===== config.mk =====
export PLATFORM = ihp-sg13g2
export DESIGN_NAME = regfile_write_arbiter
export DESIGN_NICKNAME = d
export VERILOG_FILES = /design/src/rtl/lc3_regfile_pkg.sv /design/src/rtl/rr_picker.sv /design/src/rtl/regfile_write_arbiter.sv
export SDC_FILE = /design/constraint.sdc
export NUM_CORES = 1
export LEC_CHECK = 0
export BUFFER_PORTS_ARGS = -buffer_cell sg13g2_buf_2
export CAP_MARGIN = 10
export CELL_PAD_IN_SITES_DETAIL_PLACEMENT = 2
export CELL_PAD_IN_SITES_GLOBAL_PLACEMENT = 2
export CORE_ASPECT_RATIO = 1.1
export CORE_UTILIZATION = 25
export DETAILED_ROUTE_END_ITERATION = 12
export PLACE_DENSITY_LB_ADDON = 0.1
export SETUP_SLACK_MARGIN = 0.2
export SYNTH_ARGS = -nofsm -noshare
export SYNTH_HDL_FRONTEND = slang
export SYNTH_SLANG_ARGS = --single-unit

===== constraint.sdc =====
create_clock -name Clk -period 2.07 [get_ports Clk]
set_input_delay 0.207 -clock Clk [delete_from_list [all_inputs] [get_ports Clk]]
set_output_delay 0.207 -clock Clk [all_outputs]
set_load 0.03 [all_outputs]

===== src/rtl/lc3_regfile_pkg.sv =====
// Shared constants, the destination-register type and the DR-to-write-enable
// decoder for the LC3 register-file write path.
package lc3_regfile_pkg;

  localparam int REG_W   = 16;
  localparam int NUM_GPR = 8;
  localparam int DR_W    = 3;

  typedef logic [DR_W-1:0] dr_t;

  function automatic logic [NUM_GPR-1:0] dr_to_onehot(input dr_t dr);
    logic [NUM_GPR-1:0] oh;
    oh     = '0;
    oh[dr] = 1'b1;
    return oh;
  endfunction

endpackage


===== src/rtl/rr_picker.sv =====
// Combinational winner selection: round-robin starting at rr_ptr, or
// fixed priority (lowest index) when FIXED_PRIO is set.
module rr_picker #(
  parameter int NUM_REQ    = 3,
  parameter int FIXED_PRIO = 0,
  localparam int PTR_W     = $clog2(NUM_REQ)
) (
  input  logic [NUM_REQ-1:0] eligible,
  input  logic [PTR_W-1:0]   rr_ptr,
  output logic               valid,
  output logic [PTR_W-1:0]   winner
);

  int w_idx;

  always_comb begin
    valid  = 1'b0;
    winner = '0;
    w_idx  = 0;
    if (FIXED_PRIO != 0) begin
      for (int i = NUM_REQ - 1; i >= 0; i--) begin
        if (eligible[i]) begin
          valid  = 1'b1;
          winner = PTR_W'(i);
        end
      end
    end else begin
      // Scan offsets downward so the smallest offset from rr_ptr is kept last.
      for (int k = NUM_REQ - 1; k >= 0; k--) begin
        w_idx = int'(rr_ptr) + k;
        if (w_idx >= NUM_REQ) w_idx = w_idx - NUM_REQ;
        if (eligible[w_idx]) begin
          valid  = 1'b1;
          winner = PTR_W'(w_idx);
        end
      end
    end
  end

endmodule


===== src/rtl/regfile_write_arbiter.sv =====
// Arbitrates the single LC3 register-file write port among NUM_REQ
// writeback requesters and registers the winning write.
module regfile_write_arbiter #(
  parameter int NUM_REQ    = 3,
  parameter int FIXED_PRIO = 0,
  parameter int REG_W      = 16,
  parameter int NUM_GPR    = 8
) (
  input  logic                     Clk,
  input  logic                     Reset,
  input  logic [NUM_REQ-1:0]       req,
  input  logic [3*NUM_REQ-1:0]     req_dr,
  input  logic [REG_W*NUM_REQ-1:0] req_data,
  input  logic                     stall,
  output logic [NUM_REQ-1:0]       ack,
  output logic [NUM_GPR-1:0]       reg_we,
  output logic [REG_W-1:0]         reg_d,
  output logic                     busy
);

  import lc3_regfile_pkg::*;

  localparam int PTR_W = $clog2(NUM_REQ);

  logic [NUM_REQ-1:0] r_ack_p1;
  logic [NUM_GPR-1:0] r_we_p1;
  logic [REG_W-1:0]   r_d_p1;
  logic [PTR_W-1:0]   r_rr_ptr;

  logic [NUM_REQ-1:0] w_elig;
  logic               w_valid;
  logic [PTR_W-1:0]   w_win;
  logic [PTR_W-1:0]   w_ptr_nxt;
  logic [NUM_REQ-1:0] w_ack_oh;
  dr_t                w_dr;
  logic [REG_W-1:0]   w_data;

  // The requester committing this cycle is masked so it cannot win twice
  // before it has had a chance to drop req.
  assign w_elig = req & ~r_ack_p1;
  assign busy   = |w_elig;

  rr_picker #(
    .NUM_REQ    (NUM_REQ),
    .FIXED_PRIO (FIXED_PRIO)
  ) u_picker (
    .eligible (w_elig),
    .rr_ptr   (r_rr_ptr),
    .valid    (w_valid),
    .winner   (w_win)
  );

  always_comb begin
    w_dr   = '0;
    w_data = '0;
    for (int i = 0; i < NUM_REQ; i++) begin
      if (w_win == PTR_W'(i)) begin
        w_dr   = req_dr[i*DR_W +: DR_W];
        w_data = req_data[i*REG_W +: REG_W];
      end
    end
  end

  assign w_ack_oh  = {{(NUM_REQ-1){1'b0}}, 1'b1} << w_win;
  assign w_ptr_nxt = (w_win == PTR_W'(NUM_REQ - 1)) ? '0 : w_win + 1'b1;

  // Stage p1: registered grant driving the register file for one cycle.
  always_ff @(posedge Clk or negedge Reset) begin
    if (!Reset) begin
      r_ack_p1 <= '0;
      r_we_p1  <= '0;
      r_d_p1   <= '0;
      r_rr_ptr <= '0;
    end else if (!stall && w_valid) begin
      r_ack_p1 <= w_ack_oh;
      r_we_p1  <= dr_to_onehot(w_dr);
      r_d_p1   <= w_data;
      r_rr_ptr <= w_ptr_nxt;
    end else begin
      r_ack_p1 <= '0;
      r_we_p1  <= '0;
    end
  end

  assign ack    = r_ack_p1;
  assign reg_we = r_we_p1;
  assign reg_d  = r_d_p1;

endmodule


; ---- Word level (Yosys, flattened, before mapping)
; Index checks and enable logic that the tools add are counted.
[op_classes]
add_sub_neg = 6
magnitude_cmp = 8
n_eq_ne = 2
shift = 1
mux = 29
n_bitwise = 2
n_reduce_logical = 5
[op_table]
columns = operator, count
row1 = "less-than comparator 32 x 4 -> 1 bit, second input constant", 3
row2 = 2-to-1 mux 32 bit, 3
row3 = ">= comparator 32 x 3 -> 1 bit, second input constant", 2
row4 = "subtractor 32 x 3 -> 32 bit, second input constant", 2
row5 = 2-to-1 mux 16 bit, 3
row6 = 2-to-1 mux 3 bit, 4
row7 = 2-to-1 mux 1 bit, 10
row8 = 2-to-1 mux 2 bit, 4
row9 = 2-to-1 mux 8 bit, 1
row10 = binary-select mux 1 bit (select 2 bit), 3
row11 = "less-than comparator 3 x 4 -> 1 bit, second input constant", 1
row12 = "adder 2 x 1 -> 3 bit, second input constant", 1
row13 = "adder 2 x 2 -> 3 bit, second input constant", 1
row14 = AND 3 bit, 1
row15 = demux 1 bit (select 3 bit), 1
row16 = ">= comparator 3 x 1 -> 1 bit, second input constant", 1
row17 = inverter 3 bit, 1
row18 = OR reduction 3 bit, 1
row19 = "<< shifter 1 x 2 -> 3 bit, first input constant", 1
row20 = "subtractor 2 x 2 -> 3 bit, second input constant", 1
row21 = "adder 2 x 1 -> 2 bit, second input constant", 1
row22 = "== test 2 x 1 -> 1 bit, second input constant", 1
row23 = "== test 2 bit, second input constant", 1
row24 = ">= comparator 2 bit, second input constant", 1
row25 = 3 further kinds, 4
[totals]
reg_bits = 29
output_inout_bits = 28
elab_cells = 57

; ---- Logic depth before layout (Yosys ltp)
[depth]
depth_word = 18
ltp_mapped = 8

; ---- Modules after synthesis
; A second synthesis with hierarchy kept.
[unflattened]
hier_cells = 147
area_unflattened_um2 = 2731.8
[by_module_without_submodules]
columns = mod, instances, cells_each, area_per_inst_um2, seq_area_each_um2
row1 = regfile_write_arbiter, 1, 137, 2635.6, 1420.7
row2 = rr_picker, 1, 10, 96.2, 0.0

; ---- Worst setup path before layout
; No wires, ideal clock.
[synth_path]
path_kind = reg2reg
startpoint = register r_ack_p1[1] (netlist: ack[1])
endpoint = register r_d_p1[10] (netlist: reg_d[10])
setup_time_ns = 0.126
t_arrival_ns = 1.180
required_time_ns = 1.944
slack_ns = 0.763
path_stages_with_launch = 7
path_cell_list = dfrbpq_1 nand2b_1 nand3b_1 nand2b_2 buf_1 buf_1 o21ai_1
[synth_via]
elab_chain_len = 12
word_cells_on_any_way = 24
classes_between = eq/ne: 2 / mux: 18 / bitwise: 2 / reduce/logical: 2
[synth_rtl]
columns = item, line_no
row1 = from (decl), regfile_write_arbiter.sv:25  ; logic [NUM_REQ-1:0] r_ack_p1;
row2 = from (signal assigned), regfile_write_arbiter.sv:75  ; r_ack_p1 <= w_ack_oh;
row3 = inverter 3 bit *, regfile_write_arbiter.sv:40  ; assign w_elig = req & ~r_ack_p1;
row4 = AND 3 bit *, regfile_write_arbiter.sv:40
row5 = binary-select mux 1 bit (select 2 bit), rr_picker.sv:32  ; if (eligible[w_idx]) begin
row6 = 2-to-1 mux 1 bit (not written as such) (2 in a row), rr_picker.sv:32
row7 = 2-to-1 mux 2 bit (3 in a row), rr_picker.sv:32
row8 = zero test 2 bit, regfile_write_arbiter.sv:57  ; if (w_win == PTR_W'(i)) begin
row9 = 2-to-1 mux 16 bit (3 in a row), regfile_write_arbiter.sv:57
row10 = to (signal assigned), regfile_write_arbiter.sv:77  ; r_d_p1 <= w_data;
row11 = to (decl), regfile_write_arbiter.sv:27  ; logic [REG_W-1:0] r_d_p1;
; Mark *: on every way between the ends. The rest lies on a longest branch, timed or not. The select of a mux whose other input is x is not followed.
; A chain may end at the register's enable or synchronous reset.

; ---- Final worst setup path
[layout_path]
startpoint = register r_rr_ptr[1]
endpoint = register r_d_p1[15] (netlist: reg_d[15])
[layout_via]
elab_chain_len = 13
word_cells_on_any_way = 33
classes_between = add/sub: 5 / order compare: 3 / eq/ne: 2 / mux: 21 / reduce/logical: 2
[layout_rtl]
columns = item, line_no
row1 = from (decl), regfile_write_arbiter.sv:28  ; logic [PTR_W-1:0] r_rr_ptr;
row2 = from (signal assigned), regfile_write_arbiter.sv:78  ; r_rr_ptr <= w_ptr_nxt;
row3 = adder 2 x 2 -> 3 bit, rr_picker.sv:30  ; w_idx = int'(rr_ptr) + k;
row4 = subtractor 32 x 3 -> 32 bit or >= comparator 32 x 3 -> 1 bit (tied branches), rr_picker.sv:31  ; if (w_idx >= NUM_REQ) w_idx = w_idx - NUM_REQ;
row5 = 2-to-1 mux 32 bit, rr_picker.sv:31
row6 = binary-select mux 1 bit (select 2 bit), rr_picker.sv:32
row7 = 2-to-1 mux 1 bit (not written as such) (2 in a row), rr_picker.sv:32
row8 = 2-to-1 mux 2 bit (3 in a row), rr_picker.sv:32
row9 = zero test 2 bit, regfile_write_arbiter.sv:57
row10 = 2-to-1 mux 16 bit (3 in a row), regfile_write_arbiter.sv:57
; Several ways; a longest one is shown, not always the timed one. The select of a mux whose other input is x is not followed.

==> flow_metrics.tcl <==
set metrics [dict create \
    status "completed" \
    grt_pass1_vias 1649 \
    ios 91 \
    path_max_fanout 8 \
    use_metal4_pct 0 \
    slew_headroom_pct 85.9 \
    metal3_length_um 3180 \
    clk_latency_ps 220 \
    first_pass_iters 4 \
    antenna_found_initial 0 \
    timing.fmax_mhz 715 \
    synth.avg_cell_area_um2 19.1 \
    cts_resized 0 \
    cts.sinks 29 \
    tightest_slew_ps 352 \
    tap_cells 0 \
    drive_above_1_share_pct 42.8 \
    crit_required_ps 2150 \
    hold_class "input port to register" \
    cap_violations 0 \
    netlist_area_um2 2590 \
    gr-usage-all-layers_pct 5.95 \
    synth_area_leader_cell "dfrbpq_1" \
    yosysWarnings 1 \
    irDropWorstVdd_v 0.00287 \
    fillers 695 \
    setup_tns_ps 0 \
    finalHoldViolations 0 \
    ctsRootBufferMaster "buf_4" \
    clockBufferDepth 2 \
    finalSetupViolCount 0 \
    rows 27 \
    synth-seq-area-share_pct 54.8 \
    postCtsSetupBuffers 0 \
    chipWidth_um 132 \
    drc 0 \
    cts_hold_buf 0 \
    htreeDepth 3 \
    arrival_ps 1480 \
    hp-start "req_data[0]" \
    core_um2 9850 \
    r2r_start "r_rr_ptr[1]" \
    wl_metal2_um 4710 \
    grt_pass1_wl_um 11900 \
    timing.final.crit_share_pct 67.5 \
    metal4_length_um 50 \
    die-area_um2 18700 \
    drtIter0Drc 80 \
    grt_max_degree 9 \
    path_class "register to register" \
    power.leakage_nw 409 \
    ys_ff_latch 29 \
    crit_path_start_kind "register" \
    slew_violations 0 \
    end_kind "register" \
    finalWirelength_um 7940 \
    io_buffers 90 \
    wire_per_inst_um 32.7 \
    cp-startpoint "r_rr_ptr[1]" \
    yosysMostFrequentCell "a22oi_1" \
    hpwl_um 6700 \
    grt_overflow 0 \
    synthCells 136 \
    gp_congestion 0.568 \
    final_nets 305 \
    antenna_left 0 \
    rsz0062_at_grt "no" \
    die_h_um 142 \
    syn_to_final_growth_pct 34.5 \
    cts_tree "done" \
    ys.flop_type "dfrbpq_1" \
    initial_core_util_pct 26.3 \
    n_antenna_cell 0 \
    path_clk_slew_ps 40 \
    drv_fanout 0 \
    synth_area_leaders "dfrbpq_1, a22oi_1, o21ai_1, a221oi_1, buf_4" \
    synth_commonest_cells "a22oi_1, dfrbpq_1, o21ai_1" \
    finish.instance_area_um2 3490 \
    fin_skew_ps 2.26 \
    cts_buffers 9 \
    grt_util_metal3_pct 8.26 \
    grt_use_metal2_pct 16.7 \
    syn_nets 199 \
    dr_total_vias 1448 \
    busiest_layer "Metal2" \
    synth_top_area_share_pct 54.8 \
    dpl_cell_area_um2 3340 \
    fin_crit_ps 1400 \
    synth_cell_types 23 \
    powerDensity_nw_per_um2 472 \
    via_per_inst 5.96 \
]
-- flip-flops by register name, indices dropped and copies added, names as in the netlist --
name,cells
reg_we,8
r_rr_ptr,2
ack,3
reg_d,16
-- cell families (layout without fill, tap and decap cells) --
| logic type | Yosys count | count (layout) | share of synthesized area, % |
|---|---|---|---|
| simple gates | 32 | 32 | 11.5 |
| buf+inv | 12 | 119 | 7.42 |
| compound gates | 63 | 63 | 26.3 |
| flops | 29 | 29 | 54.8 |
-- final cells by class --
cell class / count / area, µm² / area share [%]
Clock buffer: 9 / 131 / 3.74
Sequential cell: 29 / 1420 / 40.7
Clock inverter: 3 / 16.3 / 0.468
Timing Repair Buffer: 107 / 942 / 27.0
Multi-Input combinational cell: 95 / 982 / 28.1
-- cell usage in the layout, fill, tap and decap left out, drive strengths merged --
cell and n:
nand3b 1, nand2b 7, nor2 8, nand2 2, inv 3, a21oi 2, a21o 3, a22oi 32
or4 1, and2 5, buf 116, nand3 1, dfrbpq 29, nor2b 6, o21ai 18, or2 1
a221oi 8
-- worst max-delay path, stage by stage, from the launching register on --
cell and delay, ps:
dfrbpq_1 190, nor2b_1 90, and2_1 90, o21ai_1 300, nor2b_2 230, buf_1 200
a22oi_1 110, o21ai_1 50
-- per-layer routing --
layer / vias to the layer above / share of wire (%)
Metal5: - / 0
Metal1: 757 / -
Metal4: 0 / 0.63
Metal2: 679 / 59
Metal3: 12 / 40
-- per-stage QoR --
stage / setup WS, ps / util (%) / hold slack (ps) / cells / power [mW]
after floorplan: 763 / - / 297 / 136 / 1.21
after global routing: 526 / 35.5 / 171 / 243 / 1.73
after detailed placement: 579 / 34.0 / 314 / 231 / 1.37
after CTS: 648 / 35.5 / 174 / 243 / 1.67
final: 672 / 35.5 / 186 / 243 / 1.65
after global placement: 665 / 34.0 / 305 / 231 / 1.35
-- worst paths after layout --
| check | to | slack [ps] | depth (start not counted) |
|---|---|---|---|
| setup / recovery | reg_d[15] | 670 | 7 |
| hold / removal | reg_d[0] | 190 | 3 |
| setup reg to reg | reg_d[15] | 670 | 7 |
| hold reg to reg | r_rr_ptr[0] | 330 | 1 |
| max in group asynchronous | reg_d[0] | 1340 | 3 |
| min in group asynchronous | ack[2] | 250 | 1 |
-- report_power, final --
group          switching (mW)  internal [mW]  total [mW]
Combinational           0.260          0.163       0.424
Clock                   0.132          0.163       0.295
Sequential             0.0344          0.896       0.930
Total                   0.426           1.22        1.65
Power figures use the tool's default switching activity.
